The PDK used here is ASAP7 with modified .lib files: the timing, capacitance and power values were changed, while the .lef, .gds and wire RC files are unchanged. All results below are for the modified .lib, and differ from what the original PDK gives.

==> config.mk <==
export PLATFORM = asap7
export DESIGN_NAME = mac_tx_arbiter
export DESIGN_NICKNAME = d
export VERILOG_FILES = /design/src/rtl/mac_tx_arbiter_pkg.sv /design/src/rtl/mac_tx_arbiter_rr_arb2.sv /design/src/rtl/mac_tx_arbiter.sv
export SDC_FILE = /design/constraint.sdc
export NUM_CORES = 1
export LEC_CHECK = 0
export BC_NLDM_LIB_FILES = /design/modified/asap7sc7p5t_AO_RVT_FF_nldm_211120.lib /design/modified/asap7sc7p5t_INVBUF_RVT_FF_nldm_220122.lib /design/modified/asap7sc7p5t_OA_RVT_FF_nldm_211120.lib /design/modified/asap7sc7p5t_SIMPLE_RVT_FF_nldm_211120.lib /design/modified/asap7sc7p5t_SEQ_RVT_FF_nldm_220123.lib
export BUFFER_PORTS_ARGS = -buffer_cell BUFx2_ASAP7_75t_R
export CAP_MARGIN = 30
export CORE_ASPECT_RATIO = 0.7
export CORE_MARGIN = 1
export CORE_UTILIZATION = 56
export CORNER = BC
export DETAILED_ROUTE_END_ITERATION = 16
export GPL_TIMING_DRIVEN = 0
export PLACE_DENSITY = 0.83
export SYNTH_ARGS = -nofsm -noshare
export SYNTH_HDL_FRONTEND = slang
export SYNTH_SLANG_ARGS = --single-unit
export TNS_END_PERCENT = 30
==> constraint.sdc <==
# times in ps, capacitances in fF
create_clock -name i_clk -period 416 [get_ports i_clk]
set_clock_uncertainty 15 [all_clocks]
set_input_delay 62.4 -clock i_clk [delete_from_list [all_inputs] [get_ports i_clk]]
set_output_delay 62.4 -clock i_clk [all_outputs]
set_load 0.5 [all_outputs]
==> src/rtl/mac_tx_arbiter_pkg.sv <==
// Shared Ethernet TX definitions: arbiter states, requester channel IDs,
// EtherType constants and the payload length legality check.
package mac_tx_arbiter_pkg;

  typedef enum logic [1:0] {
    ST_IDLE  = 2'd0,
    ST_GRANT = 2'd1,
    ST_XFER  = 2'd2,
    ST_HOLD  = 2'd3
  } arb_state_t;

  localparam logic CH_ARP = 1'b0;
  localparam logic CH_IP  = 1'b1;

  localparam logic [15:0] ETH_TYPE_ARP = 16'h0806;
  localparam logic [15:0] ETH_TYPE_IP  = 16'h0800;

  localparam logic [7:0] PAD_BYTE = 8'h00;

  function automatic logic len_ok(input logic [15:0] len, input logic [15:0] max_len);
    return (len != 16'd0) && (len <= max_len);
  endfunction

endpackage

==> src/rtl/mac_tx_arbiter_rr_arb2.sv <==
// Two-way round-robin picker; the priority pointer moves past whichever
// channel was served so the other one wins the next contested pick.
module rr_arb2
  import mac_tx_arbiter_pkg::*;
(
  input  logic       clk,
  input  logic       rst,
  input  logic [1:0] req,
  input  logic       advance,
  output logic       pick,
  output logic       pick_valid
);

  logic prio_r;

  // Prefer the pointed-to channel, fall back to the other one.
  always_comb begin
    pick_valid = |req;
    if (req[prio_r]) begin
      pick = prio_r;
    end else begin
      pick = ~prio_r;
    end
  end

  // Priority pointer register.
  always_ff @(posedge clk or posedge rst) begin
    if (rst) begin
      prio_r <= CH_ARP;
    end else if (advance) begin
      prio_r <= ~pick;
    end else begin
      prio_r <= prio_r;
    end
  end

endmodule

==> src/rtl/mac_tx_arbiter.sv <==
// ARP/IP frame arbiter in front of the MAC transmitter: grants one requester,
// forwards exactly the announced length, pads short/stalled frames, counts errors.
module mac_tx_arbiter
  import mac_tx_arbiter_pkg::*;
#(
  parameter int P_TIMEOUT = 1024,
  parameter int P_MAX_LEN = 1500
) (
  input  logic        i_clk,
  input  logic        i_rst,
  input  logic        i_ch0_req,
  output logic        o_ch0_grant,
  input  logic [15:0] i_ch0_type,
  input  logic [15:0] i_ch0_len,
  input  logic [7:0]  i_ch0_data,
  input  logic        i_ch0_valid,
  input  logic        i_ch0_last,
  input  logic        i_ch1_req,
  output logic        o_ch1_grant,
  input  logic [15:0] i_ch1_type,
  input  logic [15:0] i_ch1_len,
  input  logic [7:0]  i_ch1_data,
  input  logic        i_ch1_valid,
  input  logic        i_ch1_last,
  output logic        o_mac_udp_valid,
  input  logic        i_mac_udp_ready,
  output logic [15:0] o_mac_type,
  output logic [15:0] o_mac_len,
  output logic [7:0]  o_mac_data,
  output logic        o_mac_valid,
  output logic        o_mac_last,
  output logic        o_err,
  output logic [15:0] o_err_cnt
);

  localparam int TW = (P_TIMEOUT > 1) ? $clog2(P_TIMEOUT) : 1;
  localparam logic [TW-1:0] TO_LAST = TW'(P_TIMEOUT - 1);
  localparam logic [15:0]   MAX_LEN = 16'(P_MAX_LEN);

  arb_state_t    state_r, state_s;
  logic [1:0]    grant_r, grant_s;
  logic          udp_valid_r, udp_valid_s;
  logic [15:0]   type_r, type_s, len_r, len_s;
  logic [15:0]   cnt_r, cnt_s, cnt_inc_s, err_cnt_r, err_cnt_s;
  logic [7:0]    data_r, data_s;
  logic          valid_r, valid_s, last_r, last_s, err_r, err_s;
  logic          ch_r, ch_s, pad_r, pad_s, hold_r, hold_s, ovr_r, ovr_s;
  logic [TW-1:0] idle_r, idle_s;
  logic          pick_s, pick_valid_s, adv_s;
  logic [15:0]   pick_len_s, pick_type_s;
  logic [7:0]    in_data_s;
  logic          in_valid_s, in_last_s;

  rr_arb2 u_rr_arb2 (
    .clk        (i_clk),
    .rst        (i_rst),
    .req        ({i_ch1_req, i_ch0_req}),
    .advance    (adv_s),
    .pick       (pick_s),
    .pick_valid (pick_valid_s)
  );

  assign cnt_inc_s = cnt_r + 16'd1;

  // Header fields of the pick candidate and payload of the granted channel.
  always_comb begin
    if (pick_s == CH_IP) begin
      pick_len_s  = i_ch1_len;
      pick_type_s = i_ch1_type;
    end else begin
      pick_len_s  = i_ch0_len;
      pick_type_s = i_ch0_type;
    end
    if (ch_r == CH_IP) begin
      in_data_s  = i_ch1_data;
      in_valid_s = i_ch1_valid;
      in_last_s  = i_ch1_last;
    end else begin
      in_data_s  = i_ch0_data;
      in_valid_s = i_ch0_valid;
      in_last_s  = i_ch0_last;
    end
  end

  // Next-state and next-output computation for every arbiter register.
  always_comb begin
    state_s     = state_r;
    grant_s     = 2'b00;
    udp_valid_s = 1'b0;
    type_s      = type_r;
    len_s       = len_r;
    data_s      = PAD_BYTE;
    valid_s     = 1'b0;
    last_s      = 1'b0;
    err_s       = 1'b0;
    ch_s        = ch_r;
    cnt_s       = cnt_r;
    idle_s      = idle_r;
    pad_s       = pad_r;
    hold_s      = hold_r;
    ovr_s       = ovr_r;
    adv_s       = 1'b0;
    case (state_r)
      ST_IDLE: begin
        // An outstanding grant pulse means the winner still holds its request this cycle.
        if (i_mac_udp_ready && pick_valid_s && (grant_r == 2'b00)) begin
          adv_s   = 1'b1;
          grant_s = (pick_s == CH_IP) ? 2'b10 : 2'b01;
          if (len_ok(pick_len_s, MAX_LEN)) begin
            state_s     = ST_GRANT;
            udp_valid_s = 1'b1;
            type_s      = pick_type_s;
            len_s       = pick_len_s;
            ch_s        = pick_s;
            cnt_s       = 16'd0;
            idle_s      = {TW{1'b0}};
            pad_s       = 1'b0;
            ovr_s       = 1'b0;
            hold_s      = 1'b0;
          end else begin
            err_s = 1'b1;
          end
        end else begin
          adv_s = 1'b0;
        end
      end
      ST_GRANT: begin
        state_s = ST_XFER;
      end
      ST_XFER: begin
        if (pad_r) begin
          valid_s = 1'b1;
          cnt_s   = cnt_inc_s;
          if (cnt_inc_s == len_r) begin
            last_s  = 1'b1;
            pad_s   = 1'b0;
            state_s = ST_HOLD;
          end else begin
            pad_s = 1'b1;
          end
        end else if (in_valid_s) begin
          valid_s = 1'b1;
          data_s  = in_data_s;
          cnt_s   = cnt_inc_s;
          idle_s  = {TW{1'b0}};
          if (cnt_inc_s == len_r) begin
            last_s  = 1'b1;
            state_s = ST_HOLD;
          end else if (in_last_s) begin
            pad_s = 1'b1;
            err_s = 1'b1;
          end else begin
            pad_s = 1'b0;
          end
        end else if (idle_r == TO_LAST) begin
          pad_s = 1'b1;
          err_s = 1'b1;
        end else begin
          idle_s = idle_r + TW'(1);
        end
      end
      ST_HOLD: begin
        // Bytes beyond the announced length are dropped, flagged once per frame.
        if (in_valid_s && !ovr_r) begin
          err_s = 1'b1;
          ovr_s = 1'b1;
        end else begin
          ovr_s = ovr_r;
        end
        if (i_mac_udp_ready && hold_r) begin
          state_s = ST_IDLE;
          type_s  = 16'd0;
          len_s   = 16'd0;
        end else begin
          hold_s = 1'b1;
        end
      end
      default: begin
        state_s = ST_IDLE;
      end
    endcase
  end

  // Saturating error counter.
  always_comb begin
    if (err_s && (err_cnt_r != 16'hFFFF)) begin
      err_cnt_s = err_cnt_r + 16'd1;
    end else begin
      err_cnt_s = err_cnt_r;
    end
  end

  // State and registered outputs.
  always_ff @(posedge i_clk or posedge i_rst) begin
    if (i_rst) begin
      state_r     <= ST_IDLE;
      grant_r     <= 2'b00;
      udp_valid_r <= 1'b0;
      type_r      <= 16'd0;
      len_r       <= 16'd0;
      data_r      <= 8'd0;
      valid_r     <= 1'b0;
      last_r      <= 1'b0;
      err_r       <= 1'b0;
      err_cnt_r   <= 16'd0;
      ch_r        <= CH_ARP;
      cnt_r       <= 16'd0;
      idle_r      <= {TW{1'b0}};
      pad_r       <= 1'b0;
      hold_r      <= 1'b0;
      ovr_r       <= 1'b0;
    end else begin
      state_r     <= state_s;
      grant_r     <= grant_s;
      udp_valid_r <= udp_valid_s;
      type_r      <= type_s;
      len_r       <= len_s;
      data_r      <= data_s;
      valid_r     <= valid_s;
      last_r      <= last_s;
      err_r       <= err_s;
      err_cnt_r   <= err_cnt_s;
      ch_r        <= ch_s;
      cnt_r       <= cnt_s;
      idle_r      <= idle_s;
      pad_r       <= pad_s;
      hold_r      <= hold_s;
      ovr_r       <= ovr_s;
    end
  end

  assign o_ch0_grant     = grant_r[0];
  assign o_ch1_grant     = grant_r[1];
  assign o_mac_udp_valid = udp_valid_r;
  assign o_mac_type      = type_r;
  assign o_mac_len       = len_r;
  assign o_mac_data      = data_r;
  assign o_mac_valid     = valid_r;
  assign o_mac_last      = last_r;
  assign o_err           = err_r;
  assign o_err_cnt       = err_cnt_r;

endmodule

==> asap7_excerpts/config.mk <==
# Some lines of asap7/config.mk
# A value set with ?= is a default, which the design's own settings replace.
export DONT_USE_CELLS          = *x1p*_ASAP7* *xp*_ASAP7*
export DONT_USE_CELLS          += SDF* ICG*
export PLACE_DENSITY ?= 0.60
export MIN_ROUTING_LAYER       ?= M2
export MIN_CLK_ROUTING_LAYER   ?= M4
export MAX_ROUTING_LAYER       ?= M7
==> asap7_excerpts/tech.lef <==
# Some lines of asap7/lef/asap7_tech_1x_201209.lef
LAYER M2
  TYPE ROUTING ;
  DIRECTION HORIZONTAL ;
  WIDTH 0.018 ;
  PITCH 0.045 0.036 ;
END M2
LAYER M3
  TYPE ROUTING ;
  DIRECTION VERTICAL ;
  PITCH 0.036 ;
  WIDTH 0.018 ;
END M3
LAYER M4
  TYPE ROUTING ;
  DIRECTION HORIZONTAL ;
  PITCH 0.048 ;
  WIDTH 0.024 ;
END M4
LAYER M5
  TYPE ROUTING ;
  DIRECTION VERTICAL ;
  PITCH 0.048 ;
  WIDTH 0.024 ;
END M5
LAYER M6
  TYPE ROUTING ;
  DIRECTION HORIZONTAL ;
  PITCH 0.064 ;
  WIDTH 0.032 ;
END M6
LAYER M7
  TYPE ROUTING ;
  DIRECTION VERTICAL ;
  PITCH 0.064 ;
  WIDTH 0.032 ;
  TYPE ROUTING ;
  DIRECTION VERTICAL ;
END M7
# Some lines of asap7/lef/asap7sc7p5t_28_R_1x_220121a.lef
SITE asap7sc7p5t
  CLASS CORE ;
  SIZE 0.054 BY 0.270 ;
END asap7sc7p5t
==> asap7_excerpts/setRC.tcl <==
# Some lines of asap7/setRC.tcl
# Resistance in kohm and capacitance in fF, per um of wire. Final timing uses extracted values instead.
set_layer_rc -layer M2 -resistance 4.62311E-02 -capacitance 1.84542E-01
set_layer_rc -layer M3 -resistance 3.63251E-02 -capacitance 1.53955E-01
set_layer_rc -layer M4 -resistance 2.03083E-02 -capacitance 1.89434E-01
set_layer_rc -layer M5 -resistance 1.93005E-02 -capacitance 1.71593E-01
set_layer_rc -layer M6 -resistance 1.18619E-02 -capacitance 1.76146E-01
set_layer_rc -layer M7 -resistance 1.25311E-02 -capacitance 1.47030E-01
set_wire_rc -signal -resistance 3.23151E-02 -capacitance 1.73323E-01
set_wire_rc -clock -resistance 5.13971E-02 -capacitance 1.44549E-01
==> asap7_excerpts/modified/cells.lib <==
/* Modified .lib (not the original ASAP7 values) */
/* Excerpt of the modified library that the flow read. Cells: for some kinds of gate, the type with
   the most total area after synthesis of the first run. It also covers part of the worst setup path
   after layout of the first run. Some of that path's arcs have their delay table, with only the
   index points near the path's slews and loads. Of an arc's conditions, only those that set its
   delay on the path are kept. The other tables are samples, cut to their first index points. Units
   and nominal conditions, the same in each file, are given once. Everything else is left out. */
/* /design/modified/asap7sc7p5t_AO_RVT_FF_nldm_211120.lib (modified) */
library (asap7sc7p5t_AO_RVT_FF_nldm_211120) {
  delay_model : table_lookup;
  capacitive_load_unit (1,ff);
  leakage_power_unit : "1pW";
  time_unit : "1ps";
  voltage_unit : "1V";
  nom_voltage : 0.77;
  lu_table_template (delay_template_7x7_x1) {
    variable_1 : input_net_transition;
    variable_2 : total_output_net_capacitance;
  }
  power_lut_template (power_template_7x7_x1) {
    variable_1 : input_transition_time;
    variable_2 : total_output_net_capacitance;
  }
  cell (AO21x1_ASAP7_75t_R) {
    area : 0.08748;
    leakage_power () {
      value : 50.0292;
    }
    pin (Y) {
      direction : output;
      function : "(A1 * A2) + (B)";
      max_capacitance : 46.08;
      internal_power () {
        related_pin : "B";
        when : "(!A1 * !A2)";
        rise_power (power_template_7x7_x1) {
          index_1 ("5, 10, 20");
          index_2 ("0.72, 1.44");
          values ( \
            "0.102142, 0.106947", \
            "0.0972372, 0.101191", \
            "0.0943656, 0.0979498" \
          );
        }
      }
    }
    pin (A1) {
      direction : input;
      capacitance : 0.731609;
      rise_capacitance : 0.731609;
      fall_capacitance : 0.721684;
    }
    pin (A2) {
      direction : input;
      capacitance : 0.748324;
      rise_capacitance : 0.748324;
      fall_capacitance : 0.748121;
    }
    pin (B) {
      direction : input;
      capacitance : 0.748666;
      rise_capacitance : 0.739645;
      fall_capacitance : 0.748666;
    }
  }
  cell (AOI211x1_ASAP7_75t_R) {
    area : 0.17496;
    pin (Y) {
      direction : output;
      function : "(!A1 * !B * !C) + (!A2 * !B * !C)";
      max_capacitance : 46.08;
      timing () {
        related_pin : "A2";
        timing_sense : negative_unate;
        timing_type : combinational;
        cell_rise (delay_template_7x7_x1) {
          index_1 ("5, 10, 20, 40");
          index_2 ("5.76, 11.52");
          values ( \
            "19.2197, 33.7778", \
            "19.9259, 34.4939", \
            "21.1124, 35.7318", \
            "23.4061, 38.0008" \
          );
        }
      }
    }
    pin (A1) {
      direction : input;
      capacitance : 1.08061;
      rise_capacitance : 1.07038;
      fall_capacitance : 1.08061;
    }
    pin (A2) {
      direction : input;
      capacitance : 1.17646;
      rise_capacitance : 1.1578;
      fall_capacitance : 1.17646;
    }
    pin (B) {
      direction : input;
      capacitance : 1.15059;
      rise_capacitance : 1.13134;
      fall_capacitance : 1.15059;
    }
    pin (C) {
      direction : input;
      capacitance : 1.25042;
      rise_capacitance : 1.25042;
      fall_capacitance : 1.24848;
    }
  }
}
/* /design/modified/asap7sc7p5t_INVBUF_RVT_FF_nldm_220122.lib (modified) */
library (asap7sc7p5t_INVBUF_RVT_FF_nldm_211120) {
  lu_table_template (delay_template_7x7_x1) {
    variable_1 : input_net_transition;
    variable_2 : total_output_net_capacitance;
  }
  cell (BUFx2_ASAP7_75t_R) {
    area : 0.0729;
    leakage_power () {
      value : 50.4476;
    }
    pin (Y) {
      direction : output;
      function : "A";
      max_capacitance : 92.16;
    }
    pin (A) {
      direction : input;
      capacitance : 0.565501;
      rise_capacitance : 0.565501;
      fall_capacitance : 0.565172;
    }
  }
  cell (BUFx3_ASAP7_75t_R) {
    area : 0.08748;
    pin (Y) {
      direction : output;
      function : "A";
      max_capacitance : 92.16;
      timing () {
        related_pin : "A";
        timing_sense : positive_unate;
        timing_type : combinational;
        cell_fall (delay_template_7x7_x1) {
          index_1 ("5, 10, 20");
          index_2 ("2.88, 5.76, 11.52, 23.04");
          values ( \
            "13.51, 16.1721, 20.8738, 29.7685", \
            "15.0928, 17.7482, 22.4518, 31.3599", \
            "18.1117, 20.7721, 25.4882, 34.3892" \
          );
        }
      }
    }
    pin (A) {
      direction : input;
      capacitance : 0.679643;
      rise_capacitance : 0.679499;
      fall_capacitance : 0.679643;
    }
  }
  cell (INVx1_ASAP7_75t_R) {
    area : 0.04374;
    leakage_power () {
      value : 16.6343;
    }
    pin (Y) {
      direction : output;
      function : "!A";
      max_capacitance : 46.08;
      timing () {
        related_pin : "A";
        timing_sense : negative_unate;
        timing_type : combinational;
        cell_rise (delay_template_7x7_x1) {
          index_1 ("5, 10");
          index_2 ("0.72, 1.44");
          values ( \
            "5.45694, 7.53187", \
            "7.00985, 9.29875" \
          );
        }
      }
    }
    pin (A) {
      direction : input;
      capacitance : 0.888831;
      rise_capacitance : 0.888781;
      fall_capacitance : 0.888831;
    }
  }
}
/* /design/modified/asap7sc7p5t_OA_RVT_FF_nldm_211120.lib (modified) */
library (asap7sc7p5t_OA_RVT_FF_nldm_211120) {
  lu_table_template (delay_template_7x7_x1) {
    variable_1 : input_net_transition;
    variable_2 : total_output_net_capacitance;
  }
  cell (OA21x2_ASAP7_75t_R) {
    area : 0.10206;
    leakage_power () {
      value : 72.2197;
    }
    pin (Y) {
      direction : output;
      function : "(A1 * B) + (A2 * B)";
      max_capacitance : 92.16;
      timing () {
        related_pin : "B";
        timing_sense : positive_unate;
        timing_type : combinational;
        when : "(A1 * !A2)";
        cell_rise (delay_template_7x7_x1) {
          index_1 ("5, 10");
          index_2 ("1.44, 2.88");
          values ( \
            "16.545, 19.1469", \
            "17.4815, 20.0818" \
          );
        }
      }
    }
    pin (A1) {
      direction : input;
      capacitance : 0.667826;
      rise_capacitance : 0.65893;
      fall_capacitance : 0.667826;
    }
    pin (A2) {
      direction : input;
      capacitance : 0.700369;
      rise_capacitance : 0.700369;
      fall_capacitance : 0.700295;
    }
    pin (B) {
      direction : input;
      capacitance : 0.687227;
      rise_capacitance : 0.687227;
      fall_capacitance : 0.679592;
    }
  }
}
/* /design/modified/asap7sc7p5t_SIMPLE_RVT_FF_nldm_211120.lib (modified) */
library (asap7sc7p5t_SIMPLE_RVT_FF_nldm_250407) {
  lu_table_template (delay_template_7x7) {
    variable_1 : input_net_transition;
    variable_2 : total_output_net_capacitance;
  }
  power_lut_template (power_template_7x7) {
    variable_1 : input_transition_time;
    variable_2 : total_output_net_capacitance;
  }
  cell (AND3x1_ASAP7_75t_R) {
    area : 0.08748;
    cell_leakage_power : 49.0065;
    leakage_power () {
      value : 49.0065;
    }
    pin (Y) {
      direction : output;
      function : "(A * B * C)";
      max_capacitance : 46.08;
      timing () {
        related_pin : "A";
        timing_sense : positive_unate;
        timing_type : combinational;
        cell_rise (delay_template_7x7) {
          index_1 ("5, 10");
          index_2 ("0.72, 1.44");
          values ( \
            "16.6758, 19.386", \
            "18.0052, 20.7004" \
          );
        }
      }
      internal_power () {
        related_pin : "C";
        rise_power (power_template_7x7) {
          index_1 ("5, 10, 20");
          index_2 ("0.72, 1.44");
          values ( \
            "0.391095, 0.401716", \
            "0.379563, 0.390069", \
            "0.368863, 0.375736" \
          );
        }
      }
    }
    pin (A) {
      direction : input;
      capacitance : 0.816653;
      rise_capacitance : 0.815527;
      fall_capacitance : 0.816653;
    }
    pin (B) {
      direction : input;
      capacitance : 0.765559;
      rise_capacitance : 0.765559;
      fall_capacitance : 0.751595;
    }
    pin (C) {
      direction : input;
      capacitance : 0.806771;
      rise_capacitance : 0.806771;
      fall_capacitance : 0.791848;
    }
  }
  cell (NAND2x1_ASAP7_75t_R) {
    area : 0.08748;
    cell_leakage_power : 31.3998;
    leakage_power () {
      value : 31.3998;
    }
    pin (Y) {
      direction : output;
      function : "(!A) + (!B)";
      max_capacitance : 46.08;
      timing () {
        related_pin : "A";
        timing_sense : negative_unate;
        timing_type : combinational;
        cell_rise (delay_template_7x7) {
          index_1 ("5, 10, 20");
          index_2 ("0.72, 1.44, 2.88");
          values ( \
            "6.7468, 8.48876, 11.8749", \
            "8.17276, 9.92513, 13.3343", \
            "10.696, 12.7811, 16.3247" \
          );
        }
      }
    }
    pin (A) {
      direction : input;
      capacitance : 1.43504;
      rise_capacitance : 1.43504;
      fall_capacitance : 1.39026;
    }
    pin (B) {
      direction : input;
      capacitance : 1.43713;
      rise_capacitance : 1.43499;
      fall_capacitance : 1.43713;
    }
  }
  cell (NOR2x1_ASAP7_75t_R) {
    area : 0.08748;
    cell_leakage_power : 24.3126;
    leakage_power () {
      value : 24.3126;
    }
    pin (Y) {
      direction : output;
      function : "(!A * !B)";
      max_capacitance : 46.08;
      timing () {
        related_pin : "A";
        timing_sense : negative_unate;
        timing_type : combinational;
        cell_rise (delay_template_7x7) {
          index_1 ("5, 10");
          index_2 ("0.72, 1.44");
          values ( \
            "4.87375, 6.23068", \
            "5.74918, 7.14942" \
          );
        }
      }
    }
    pin (A) {
      direction : input;
      capacitance : 1.07855;
      rise_capacitance : 1.04222;
      fall_capacitance : 1.07855;
    }
    pin (B) {
      direction : input;
      capacitance : 1.09315;
      rise_capacitance : 1.09315;
      fall_capacitance : 1.09121;
    }
  }
  cell (OR3x1_ASAP7_75t_R) {
    area : 0.08748;
    cell_leakage_power : 56.7892;
    leakage_power () {
      value : 56.7892;
    }
    pin (Y) {
      direction : output;
      function : "(A) + (B) + (C)";
      max_capacitance : 46.08;
    }
    pin (A) {
      direction : input;
      capacitance : 0.614473;
      rise_capacitance : 0.614473;
      fall_capacitance : 0.613319;
    }
    pin (B) {
      direction : input;
      capacitance : 0.576396;
      rise_capacitance : 0.565372;
      fall_capacitance : 0.576396;
    }
    pin (C) {
      direction : input;
      capacitance : 0.607492;
      rise_capacitance : 0.595173;
      fall_capacitance : 0.607492;
    }
  }
  cell (OR4x1_ASAP7_75t_R) {
    area : 0.10206;
    pin (Y) {
      direction : output;
      function : "(A) + (B) + (C) + (D)";
      max_capacitance : 46.08;
      timing () {
        related_pin : "B";
        timing_sense : positive_unate;
        timing_type : combinational;
        cell_fall (delay_template_7x7) {
          index_1 ("20, 40");
          index_2 ("2.88, 5.76, 11.52");
          values ( \
            "32.3338, 39.7862, 53.0645", \
            "36.1246, 43.6778, 56.9804" \
          );
        }
      }
    }
    pin (A) {
      direction : input;
      capacitance : 0.617514;
      rise_capacitance : 0.617514;
      fall_capacitance : 0.616057;
    }
    pin (B) {
      direction : input;
      capacitance : 0.576826;
      rise_capacitance : 0.566015;
      fall_capacitance : 0.576826;
    }
    pin (C) {
      direction : input;
      capacitance : 0.575594;
      rise_capacitance : 0.563686;
      fall_capacitance : 0.575594;
    }
    pin (D) {
      direction : input;
      capacitance : 0.592616;
      rise_capacitance : 0.57967;
      fall_capacitance : 0.592616;
    }
  }
  cell (TIEHIx1_ASAP7_75t_R) {
    area : 0.04374;
    cell_leakage_power : 0.510259;
    leakage_power () {
      value : 0.510259;
    }
    pin (H) {
      direction : output;
      function : "1";
    }
  }
  cell (XNOR2x1_ASAP7_75t_R) {
    area : 0.17496;
    pin (Y) {
      direction : output;
      function : "(A * B) + (!A * !B)";
      max_capacitance : 46.08;
      timing () {
        related_pin : "A";
        timing_sense : positive_unate;
        timing_type : combinational;
        when : "B";
        cell_fall (delay_template_7x7) {
          index_1 ("20, 40, 80");
          index_2 ("0.72, 1.44");
          values ( \
            "14.2815, 15.6604", \
            "17.5249, 18.9379", \
            "21.952, 23.4452" \
          );
        }
      }
    }
    pin (A) {
      direction : input;
      capacitance : 1.9334;
      rise_capacitance : 1.88207;
      fall_capacitance : 1.9334;
    }
    pin (B) {
      direction : input;
      capacitance : 1.95413;
      rise_capacitance : 1.93769;
      fall_capacitance : 1.95413;
    }
  }
  cell (XNOR2x2_ASAP7_75t_R) {
    area : 0.16038;
    cell_leakage_power : 64.8333;
    leakage_power () {
      value : 64.8333;
    }
    pin (Y) {
      direction : output;
      function : "(A * B) + (!A * !B)";
      max_capacitance : 92.16;
    }
    pin (A) {
      direction : input;
      capacitance : 1.24458;
      rise_capacitance : 1.2372;
      fall_capacitance : 1.24458;
    }
    pin (B) {
      direction : input;
      capacitance : 1.16649;
      rise_capacitance : 1.16649;
      fall_capacitance : 1.05595;
    }
  }
}
/* /design/modified/asap7sc7p5t_SEQ_RVT_FF_nldm_220123.lib (modified) */
library (asap7sc7p5t_SEQ_RVT_FF_nldm_220123) {
  lu_table_template (delay_template_7x7) {
    variable_1 : input_net_transition;
    variable_2 : total_output_net_capacitance;
  }
  power_lut_template (passive_power_template_7x1) {
    variable_1 : input_transition_time;
  }
  cell (DFFASRHQNx1_ASAP7_75t_R) {
    area : 0.37908;
    leakage_power () {
      value : 133.47;
    }
    pin (QN) {
      direction : output;
      function : "IQN";
      max_capacitance : 46.08;
      timing () {
        related_pin : "CLK";
        timing_sense : non_unate;
        timing_type : rising_edge;
        cell_fall (delay_template_7x7) {
          index_1 ("20, 40");
          index_2 ("2.88, 5.76, 11.52, 23.04");
          values ( \
            "44.9672, 53.4424, 67.111, 91.4901", \
            "48.6083, 57.0904, 70.7673, 95.1764" \
          );
        }
      }
    }
    pin (CLK) {
      direction : input;
      capacitance : 0.558499;
      rise_capacitance : 0.558499;
      fall_capacitance : 0.558283;
      internal_power () {
        when : "(!D * !RESETN * !SETN * !QN)";
        rise_power (passive_power_template_7x1) {
          index_1 ("5, 10, 20");
          values ( \
            "0.210735, 0.207686, 0.204732" \
          );
        }
      }
    }
    pin (D) {
      direction : input;
      capacitance : 0.692006;
      rise_capacitance : 0.692006;
      fall_capacitance : 0.688767;
    }
    pin (RESETN) {
      direction : input;
      capacitance : 0.891229;
      rise_capacitance : 0.891229;
      fall_capacitance : 0.888336;
    }
    pin (SETN) {
      direction : input;
      capacitance : 1.29255;
      rise_capacitance : 1.28994;
      fall_capacitance : 1.29255;
    }
    ff (IQN,IQNN) {
      clear : "!SETN";
      clocked_on : "CLK";
      next_state : "!D";
      preset : "!RESETN";
    }
  }
}
Results with the modified .lib:
# The excerpt's cells in the synthesized netlist of the first run
# synth_cells_by_type
cell_type	count	area_um2
DFFASRHQNx1	95	36.013
AO21x1	88	7.698
AND3x1	76	6.648
INVx1	96	4.199
XNOR2x2	21	3.368
OR3x1	33	2.887
BUFx2	34	2.479
OA21x2	22	2.245
OR4x1	20	2.041
NAND2x1	16	1.400
XNOR2x1	7	1.225
NOR2x1	11	0.962
AOI211x1	1	0.175
BUFx3	1	0.087
TIEHIx1	1	0.044
types not in the excerpt (23)	117	13.880
total	639	85.351

# Cell delays on the worst setup path of the routed design of the first run
# Extracted parasitics: loads include the wires, and delays are computed at the effective capacitance, not at the whole load.
# layout_launch
path_kind	register -> register
launch_clk_at_ps	48.3
# layout_arcs
cell_type	pins	edges	input_wire_delay_ps	input_transition_ps	load_fF	arc_delay_ps	out_arrival_ps
DFFASRHQNx1	CLK to QN	rise to fall	0.0	21.1	5.78	53.4	101.6
OR4x1	B to Y	fall to fall	0.6	36.8	3.37	36.5	138.7
BUFx6f	A to Y	fall to fall	0.5	23.2	9.86	19.8	159.1
OR4x1	D to Y	fall to fall	1.2	13.3	4.26	35.7	195.9
XNOR2x1	A to Y	fall to fall	0.4	27.4	0.72	15.5	211.7
OR5x1	C to Y	fall to fall	0.1	8.2	1.54	31.7	243.5
OR2x2	B to Y	fall to fall	0.4	15.1	0.54	16.7	260.5
OR5x1	B to Y	fall to fall	0.0	5.4	0.95	26.9	287.5
BUFx3	A to Y	fall to fall	0.1	11.7	6.43	18.5	306.1
AOI211x1	A2 to Y	fall to rise	0.9	14.6	6.67	22.1	329.1
BUFx6f	A to Y	rise to rise	1.4	44.3	9.08	21.9	352.4
OR4x1	C to Y	rise to rise	0.9	14.0	1.01	13.4	366.8
OA21x2	B to Y	rise to rise	0.1	8.5	1.11	16.6	383.5
# layout_path_end
arrival_time_ps	383.6
required_ps	439.4
setup_slack_ps	55.8

Results with the modified .lib:
==> results of run 1 <==
==> power groups by stage <==
stage               registers (mW)  clock network, mW  logic (mW)
floorplan                    0.208                  0       0.210
global placement             0.212                  0       0.249
detailed placement           0.212                  0       0.256
CTS                          0.208              0.296       0.257
global route                 0.211              0.306       0.271
finish                       0.208              0.296       0.259
==> through the flow <==
step | std cells | hold slack, ps
floorplan | 733 | 21.2
global placement | 957 | 22.3
detailed placement | 959 | 23.5
CTS | 975 | 15.4
global route | 975 | 13.6
finish | 975 | 16.6
==> path summary, 6_finish.rpt <==
| path | endpoint | depth (start not counted) | from | slack [ps] |
|---|---|---|---|---|
| min reg2reg | idle_r[3] | 1 | idle_r[3] | 24 |
| max | o_err_cnt[14] | 12 | cnt_r[1] | 56 |
| min in group asynchronous | o_mac_len[11] | 2 | i_rst | 22 |
| max reg2reg | o_err_cnt[14] | 12 | cnt_r[1] | 56 |
| max in group asynchronous | u_rr_arb2.prio_r | 3 | i_rst | 288 |
| min | o_mac_data[7] | 3 | i_ch1_data[7] | 17 |
==> placed cells by master (no fill, tap or decap), types with 11 or more instances in the layout <==
master       count
OAI21x1         17
XNOR2x2         21
AO21x1          88
AND3x1          76
BUFx2          184
TIEHIx1         95
AO22x1          13
NOR2x1          11
DFFASRHQNx1     95
OR4x1           20
NAND2x1         16
OR2x2           14
AND2x2          24
OR3x1           33
INVx1           95
OA21x2          22
==> registers in the layout (all words and copies together), names as in the netlist <==
register          cells
o_err_cnt            16
o_mac_type           16
o_mac_data            8
o_err                 1
hold_r                1
o_mac_last            1
state_r               2
o_mac_len            16
idle_r               10
pad_r                 1
ch_r                  1
u_rr_arb2.prio_r      1
cnt_r                16
o_mac_valid           1
o_mac_udp_valid       1
ovr_r                 1
grant_r               2
==> cell families after synthesis <==
kind of cell	share of synthesized area
AO/OA/AOI/OAI	0.198
XOR/XNOR	0.0670
buffers and inverters	0.0844
flip-flops	0.422
other	0.000512
AND/OR/NAND/NOR	0.229
==> worst min-delay path, cell delays in order <==
cell and delay (ps):
BUFx2 10, AO21x1 9, AND3x1 12
==> layout make-up <==
class                   count  area (um^2)
well taps                  74         2.16
plain buffers              38         3.00
clock buffers              15         3.22
flip-flops and latches     95         36.0
clock inverters             1       0.0875
repair buffers            152         11.6
fillers                   776         40.2
inverters                  96         4.21
multi-input cells         409         42.1
tie cells                  95         4.16
==> cells in the mapped netlist (all sizes together) <==
cell type / count / area (um^2)
AND2: 24 / 2.10
OR2: 14 / 1.22
BUF: 38 / 3.00
AO211: 1 / 0.233
TIEHI: 1 / 0.0437
AO31: 1 / 0.233
AND5: 2 / 0.233
OR5: 7 / 0.816
OA31: 2 / 0.437
NOR3: 3 / 0.481
OAI22: 1 / 0.146
AND4: 1 / 0.102
AO21: 88 / 7.70
OR4: 23 / 2.39
NOR2: 11 / 0.962
AOI21: 7 / 0.816
AOI221: 1 / 0.204
OAI21: 17 / 1.98
NAND3: 1 / 0.160
XOR2: 7 / 1.12
XNOR2: 28 / 4.59
AND3: 76 / 6.65
OR3: 34 / 2.99
OA21: 22 / 2.25
AO22: 13 / 1.71
NAND2: 16 / 1.40
INV: 96 / 4.20
AO221: 1 / 0.146
OA22: 1 / 0.146
AO32: 3 / 0.350
AOI211: 1 / 0.175
OA211: 3 / 0.350
DFFASRHQN: 95 / 36.0
==> routing by layer <==
metal,GRT usage,up-vias,wire [um]
M1,-,2578,-
M5,0.0185,0,33
M7,0,-,0
M2,0.288,3670,725
M6,0,0,0
M3,0.210,581,855
M4,0.0582,42,336
==> metrics.yaml, run 1 <==
outcome: "completed"
worst_slew_pin_slew_ps: 121
peakVddDrop_mv: 3.19
fin_total_pwr_mw: 0.763
die_h_um: 12.3
hold_viol_final: 0
path_delay_family: "simple AND/OR/NAND/NOR gates"
grt_max_degree: 38
clock_latency_ps: 50
routabilityCongestion: 0.576
cts_root_buf: "BUFx4"
power.internal_mw: 0.456
die-width_um: 16.8
start_kind: "register"
fin_crit_ps: 360
slew_viol_final: 0
num_rows: 37
postCtsHoldBufs: 0
power_frac_seq: 0.273
post-place-ws_ps: 62.3
clkSinkCount: 95
final_antenna_net_count: 0
crit_path_top_delay_cell: "DFFASRHQNx1"
yosysUniqueCellTypes: 38
worst_setup_path_end_kind: "register"
synth_seq_cells: 95
grt-ovfl-total: 0
cts_buffers: 9
clk_path_buf_depth: 2
fmaxAchievable_mhz: 2780
grt_pass1_vias: 6310
drt-total-wl_um: 1950
routedWlPerCell_um: 2.00
cts_tree: "built"
path_clk_slew_ps: 23
power_frac_comb: 0.339
area_growth_pct: 24.8
postCtsSetupBuffers: 0
crit_arrival_ps: 384
required_ps: 439
design.core.area_um2: 147
synth_cells: 639
grt_pass1_wl_um: 3150
syn_area_per_cell_um2: 0.134
cts_max_level: 3
portBuffers: 150
min_period_over_period: 0.866
via_per_inst: 7.05
crit_top_cell: "OR4x1"
yosys_warnings: 1
leakage_nw: 37.2
cp_cell_sequence: "OR4x1 > BUFx6f > OR4x1 > XNOR2x1 > OR5x1 > OR2x2 > OR5x1 > BUFx3 > AOI211x1 > BUFx6f > OR4x1 > OA21x2"
swShare: 0.402
rsz0062_at_grt: "no"
path_class: "register to register"
path_max_fanout: 10
drive_gt1_frac: 0.341
fin_util: 0.726
pwr-share-clk: 0.388
dieArea_um2: 207
setup_tns_ps: 0
hold_path_class: "input port to register"
cap_violations: 0
switching_power_mw: 0.307
cts_repair_resize_count: 0
start_util: 0.582
power.density_mw_per_mm2: 7160
slowest_delay_ps: 53
yosysSeqAreaShare: 0.422
final_area_um2: 107
firstDrtPassIters: 3
drc: 0
ioPinCount: 151
initialDrtViolationCount: 175
layout_setup_ws_ps: 55.8
critical_path_buf_inv_count: 3
relSlewSlack: 0.621
dpl_cell_area_um2: 103
setup_violations: 0
track_usage: 0.116
syn_area_um2: 85.4
nNetsFinal: 985
vias: 6871
hpwlAfterDp_um: 1540
antenna_cells: 0
No activity file was read; power rests on OpenSTA's default activity.
==> inputs of run 2 (changes only) <==
Settings changed: SYNTH_HIERARCHICAL set to 1, SYNTH_MINIMUM_KEEP_SIZE set to 0.
Results with the modified .lib:
==> run 2 against run 1 <==
Fmax rose by 1.5%. Design area increased by 0.62%. Non-clock buffer count rose by 9. Die area rose by 1.2%. Total power is 82% higher. Worst setup slack improved by 5.3 ps. Sequential power grew 49%. Synthesized cell count increased by 0.31%. First-iteration DRC count up 31%.
==> metrics.yaml, run 2 <==
syn_area_um2: 86.6  # +1.5%
grt_pass1_wl_um: 3080  # -2.1%
design.core.area_um2: 152  # +3.5%
top_usage_layer: "M2"
area_growth_pct: 23.8
grt_use_m4: 0.0504  # -0.00781
synthAdderAreaFrac: 0  # unchanged
r2r_setup_slack_ps: 61  # +5 ps
rsz0062_at_grt: "no"
yosys_warnings: 33  # +32
syn_area_per_cell_um2: 0.135  # +1.1%
slowest_delay_ps: 47  # -6 ps
grt_pass1_vias: 6467  # +2.5%
grt_util_m2: 0.266  # -0.0222
timing.rr.start: "u_rr_arb2/prio_r"
path_max_fanout: 10  # unchanged
firstDrtPassIters: 4  # +1
routabilityCongestion: 0.589  # +2.2%
leakage_nw: 36.7  # -1.4%
reg2regPathDepth: 14  # +2
cts_max_level: 3  # unchanged
setup_violations: 0  # unchanged
multi_input_area_um2: 42.9  # +1.9%
synthSimpleGateAreaFrac: 0.222  # -0.00630
initialDrtViolationCount: 229  # +31%
cp_cell_sequence: "INVx3 > NAND2x1 > OAI21x1 > BUFx3 > OR5x1 > OA21x2 > OR5x1 > OA211x2 > AO21x1 > OA21x2 > NAND2x1 > BUFx2 > AO21x1 > OA21x2"
layout_common_cells: "BUFx2, DFFASRHQNx1, TIEHIx1"
synth_most_common_cell: "DFFASRHQNx1"
cap_violations: 0  # unchanged
yosys.area.top_type: "DFFASRHQNx1"
ioPinCount: 151  # unchanged
path_clk_slew_ps: 25  # +2 ps
clk_path_buf_depth: 2  # unchanged
drt-total-wl_um: 1890  # -2.9%
grt_use_m3: 0.210  # about the same
final_common_cell: "BUFx2"
relSlewSlack: 0.807  # +0.186
hold_path_class: "input port to asynchronous set/reset pin"
grt-ovfl-total: 0  # unchanged
fillers: 798  # +2.8%
antenna_cells: 0  # unchanged
synth-xor-area-share: 0.0616  # -0.00534
synth_cells: 641  # +0.31%
peakVddDrop_mv: 4.49  # +41%
via_per_inst: 7.02  # -0.35%
num_rows: 38  # +2.7%
path_delay_family: "compound AO/OA/AOI/OAI gates"
cts_buffers: 9  # unchanged
fin_total_pwr_mw: 1.39  # +82%
crit_top_cell: "OA21x2"
outcome: "completed"
synth_seq_cells: 95  # unchanged
power.density_mw_per_mm2: 13000  # +81%
cts_tree: "built"
start_util: 0.570  # -0.0113
clkSinkCount: 95  # unchanged
path_class: "register to register"
clock_latency_ps: 51  # about the same
yosysSeqAreaShare: 0.416  # -0.00604
hold_viol_final: 0  # unchanged
hpwlAfterDp_um: 1520  # -1.3%
synthTopCellsByCount: "DFFASRHQNx1, INVx1, AO21x1, AND2x2, BUFx2"
synth_comb_area_leader: "simple AND/OR/NAND/NOR gates"
final_antenna_net_count: 0  # unchanged
regArea_um2: 36.0  # unchanged
min_period_over_period: 0.853  # -0.0129
fmaxAchievable_mhz: 2820  # +1.5%
async_flop_share: 1.00  # unchanged
yosys-top-cells-area: "DFFASRHQNx1, AO21x1, AND2x2"
portBuffers: 150  # unchanged
required_ps: 440  # about the same
die_h_um: 12.4  # +0.60%
worst_setup_path_end_kind: "register"
track_usage: 0.113  # -0.00340
drive_gt1_frac: 0.394  # +0.0531
vias: 6882  # +0.16%
cts_root_buf: "BUFx4"
crit_arrival_ps: 379  # -5 ps
worst_slew_pin_slew_ps: 61.8  # -59.7 ps
crit_path_top_delay_cell: "DFFASRHQNx1"
setup_tns_ps: 0  # unchanged
critical_path_buf_inv_count: 3  # unchanged
grt_max_degree: 29  # -24%
slew_viol_final: 0  # unchanged
start_kind: "register"
synth_compound_area_frac: 0.212  # +0.0140
yosysUniqueCellTypes: 38  # unchanged
routedWlPerCell_um: 1.93  # -3.4%
fin_crit_ps: 355  # -5.35 ps
synth_top_area_share: 0.416  # -0.00604
nNetsFinal: 988  # +0.30%
drc: 0  # unchanged
die-width_um: 16.9  # +0.64%
synth_ff_type: "DFFASRHQNx1"
rr_endpoint: "cnt_r[2]"
dieArea_um2: 209  # +1.2%
==> run 2: cell types whose count changed after synthesis, moves of 10 or more <==
| cell | delta |
|---|---|
| OAI21x1 | +14 |
| AO21x1 | -14 |
| AND3x1 | -46 |
| AO22x1 | -11 |
| AO32x1 | +19 |
| INVx1 | -10 |
| AND2x2 | +29 |
==> run 2: how the worst max path moves through the flow <==
| stage | from | end | slack, ps | cells after the start |
|---|---|---|---|---|
| after floorplan | i_ch1_req | o_err_cnt[4] | 84 | 12 |
| after global placement | i_ch1_req | cnt_r[2] | 52 | 14 |
| after detailed placement | i_ch1_req | cnt_r[2] | 48 | 14 |
| after CTS | u_rr_arb2/prio_r | cnt_r[6] | 67 | 14 |
| after global routing | u_rr_arb2/prio_r | cnt_r[2] | 53 | 14 |
| final | u_rr_arb2/prio_r | cnt_r[2] | 61 | 14 |
==> run 2: cell type report <==
cell class / count / share of cell area
Multi-Input combinational cell: 412 / 0.400
Sequential cell: 95 / 0.336
Timing Repair Buffer: 154 / 0.112
Tie cell: 95 / 0.0388
Inverter: 87 / 0.0359
Buffer: 45 / 0.0350
Tap cell: 76 / 0.0207
Clock buffer: 11 / 0.0167
Clock inverter: 5 / 0.00490
==> run 2: worst register-to-register path: cells and delay by family, from the launching register on <==
| kind | cells | stage delay (ps) |
|---|---|---|
| buf+inv | 3 | 65 |
| compound gates | 7 | 126 |
| simple gates | 4 | 90 |
| flops | 1 | 47 |
==> run 2: stage by stage <==
step	util	std cells	setup WS, ps	hold slack [ps]	instance area (um^2)
floorplan	-	734	84.4	19.5	90.7
global placement	0.684	960	52.1	20.3	104
detailed placement	0.690	963	47.6	21.0	105
CTS	0.706	980	66.7	7.64	107
global route	0.706	980	52.8	5.88	107
finish	0.706	980	61.1	8.36	107
==> run 2: what timing repair did <==
action | 4_1_cts | 5_1_grt
endpoints found under the hold margin | 1 | 0
resized for setup | 0 | 0
setup buffers | 0 | 0
hold buffers | 1 | 0
==> run 2: routing by layer <==
metal	part of all wire	vias up	wire length, um
M4	0.16	73	303
M5	0.035	0	66
M6	0	0	0
M2	0.35	3686	671
M1	-	2593	-
M7	0	-	0
M3	0.45	530	852
==> run 2: kinds of logic after synthesis <==
| family | count (synthesis) |
|---|---|
| compound gates | 175 |
| flops | 95 |
| xor+xnor | 33 |
| simple gates | 204 |
| buf+inv | 132 |
| other cells | 2 |
==> run 2: power by group <==
group	switching [mW]	total (mW)	internal, mW	leakage, nW
combinational	0.457	0.840	0.383	28.4
sequential	0.0659	0.309	0.243	7.16
clock	0.148	0.242	0.0934	1.14
==> inputs of run 3 (changes only) <==
Settings changed: CORE_UTILIZATION 56 to 60, PLACE_DENSITY 0.83 to 0.88.
Clock period 416 ps to 415 ps, I/O delays scaled along.
Results with the modified .lib:
==> run 3 against run 2 <==
Hold slack improved by 1.8 ps. Critical path depth did not move. Largest power group unchanged. Combinational power about the same. Global-route usage rose by 0.48 points. Final cell count fell by 0.51%. Sequential share of layout area about the same. Clock power rose by 4%. Critical endpoint is now cnt_r[4]. Sequential power about the same. First-iteration DRC count fell by 9.6%.
==> metrics.yaml, run 3 (synthesis gave the netlist of run 2 again) <==
routedWlPerCell_um: 1.93  # -0.18%
routabilityCongestion: 0.600  # +1.9%
wl_m2_um: 618  # -7.9%
leakage_nw: 36.7  # about the same
fmaxAchievable_mhz: 2860  # +1.6%
m3_length_um: 897  # +5.3%
crit_top_cell: "OA21x2"
drt-total-wl_um: 1880  # -0.69%
rr_endpoint: "cnt_r[4]"
initialDrtViolationCount: 207  # -9.6%
required_ps: 438  # -2 ps
hold_viol_final: 0  # unchanged
r2r_setup_slack_ps: 66  # +5 ps
cts_buffers: 9  # unchanged
slowest_delay_ps: 47  # about the same
die-width_um: 16.4  # -3.0%
grt-ovfl-total: 0  # unchanged
setup_tns_ps: 0  # unchanged
final_common_cell: "BUFx2"
hold_path_class: "input port to asynchronous set/reset pin"
worst_slew_pin_slew_ps: 121  # +59.3 ps
ioPinCount: 151  # unchanged
cts_tree: "built"
area_growth_pct: 23.6
crit_path_start: "u_rr_arb2/prio_r"
cap_violations: 0  # unchanged
slew_viol_final: 0  # unchanged
path_delay_family: "compound AO/OA/AOI/OAI gates"
track_usage: 0.118  # +0.00482
nNetsFinal: 987  # -0.10%
path_clk_slew_ps: 22  # -3 ps
cts_root_buf: "BUFx4"
critical_path_buf_inv_count: 3  # unchanged
setup_violations: 0  # unchanged
rsz0062_at_grt: "no"
outcome: "completed"
dpl_cell_area_um2: 104  # -0.42%
timing.rr.start: "u_rr_arb2/prio_r"
via_per_inst: 7.08  # +0.79%
drive_gt1_frac: 0.393  # -0.000671
die_h_um: 12.1  # -2.8%
layout_common_cells: "BUFx2, DFFASRHQNx1, TIEHIx1"
cts_max_level: 3  # unchanged
crit_path_top_delay_cell: "DFFASRHQNx1"
path_max_fanout: 10  # unchanged
route.m4.wl_um: 286  # -5.6%
reg2regPathDepth: 14  # unchanged
antenna_cells: 0  # unchanged
start_kind: "register"
num_rows: 36  # -5.3%
final_antenna_net_count: 0  # unchanged
cp-endpoint: "cnt_r[4]"
peakVddDrop_mv: 4.93  # +9.8%
firstDrtPassIters: 4  # unchanged
cp.depth: 14  # unchanged
relSlewSlack: 0.622  # -0.185
grt_pass1_vias: 6618  # +2.3%
clkSinkCount: 95  # unchanged
final_area_um2: 107  # -0.12%
dieArea_um2: 197  # -5.7%
clk_path_buf_depth: 2  # unchanged
power.density_mw_per_mm2: 13100  # +0.96%
design.core.area_um2: 139  # -8.4%
start_util: 0.623  # +0.0521
portBuffers: 150  # unchanged
grt_max_degree: 38  # +31%
cts_repair_resize_count: 0  # unchanged
worst_setup_path_end_kind: "register"
cp_cell_sequence: "INVx3 > NAND2x1 > OAI21x1 > BUFx3 > OR5x1 > OA21x2 > OR5x1 > OA211x2 > AO21x1 > OA21x2 > NAND2x1 > BUFx2 > AO21x1 > OA21x2"
vias: 6901  # +0.28%
fin_crit_ps: 349  # -5.58 ps
grt_pass1_wl_um: 3090  # +0.19%
drc: 0  # unchanged
min_period_over_period: 0.842  # -0.0114
clock_latency_ps: 49  # -2 ps
hpwlAfterDp_um: 1520  # +0.45%
crit_arrival_ps: 372  # -7 ps
path_class: "register to register"
run 3: cell types whose count changed in the layout (fill, tap and decap cells not counted):
cell	change
INVx4	+1
INVx6	-1
BUFx4f	+1
BUFx24	-1
INVx5	-3
BUFx16f	+2
run 3: how the worst min path moves through the flow:
stage | start | endpoint
global placement | ovr_r | ovr_r
detailed placement | ovr_r | ovr_r
global route | i_rst | u_rr_arb2/prio_r
CTS | i_rst | u_rr_arb2/prio_r
finish | i_rst | u_rr_arb2/prio_r
floorplan | ovr_r | ovr_r
run 3: metrics by stage:
step	power (mW)	utilization	std cells	setup slack, ps	hold slack, ps
6_report	1.40	0.770	975	65.7	10.1
5_1_grt	1.45	0.770	975	55.7	7.74
4_1_cts	1.40	0.770	975	68.5	9.17
3_5_place_dp	1.15	0.750	958	49.8	21.3
3_3_place_gp	1.14	0.745	956	51.5	20.3
2_1_floorplan	1.01	-	734	83.5	19.5
run 3: what timing repair did:
item,CTS,global route
setup buffers,0,0
hold buffers,1,0
endpoints found under the hold margin,1,0
run 3: layer usage:
metal,vias to the layer above,part of all wire,global-route usage
M1,2590,-,-
M3,554,0.48,0.229
M7,-,0,0
M6,0,0,0
M5,0,0.041,0.0313
M4,104,0.15,0.0592
M2,3653,0.33,0.260
run 3: final cells by class:
type	instances	area, um^2
Buffer	45	3.75
Clock buffer	14	2.43
Clock inverter	2	0.190
Fill cell	653	32.0
Inverter	87	3.85
Multi-Input combinational cell	412	42.9
Sequential cell	95	36.0
Tap cell	72	2.10
Tie cell	95	4.16
Timing Repair Buffer	153	11.6
run 3: power breakdown:
| group | switching [mW] | internal, mW |
|---|---|---|
| Sequential | 0.0671 | 0.244 |
| Combinational | 0.458 | 0.383 |
| Clock | 0.134 | 0.117 |
| Total | 0.659 | 0.744 |
run 3: tightest hold or removal path, delay by kind of cell:
family	cells	cell delay (ps)
buffers and inverters	3	32
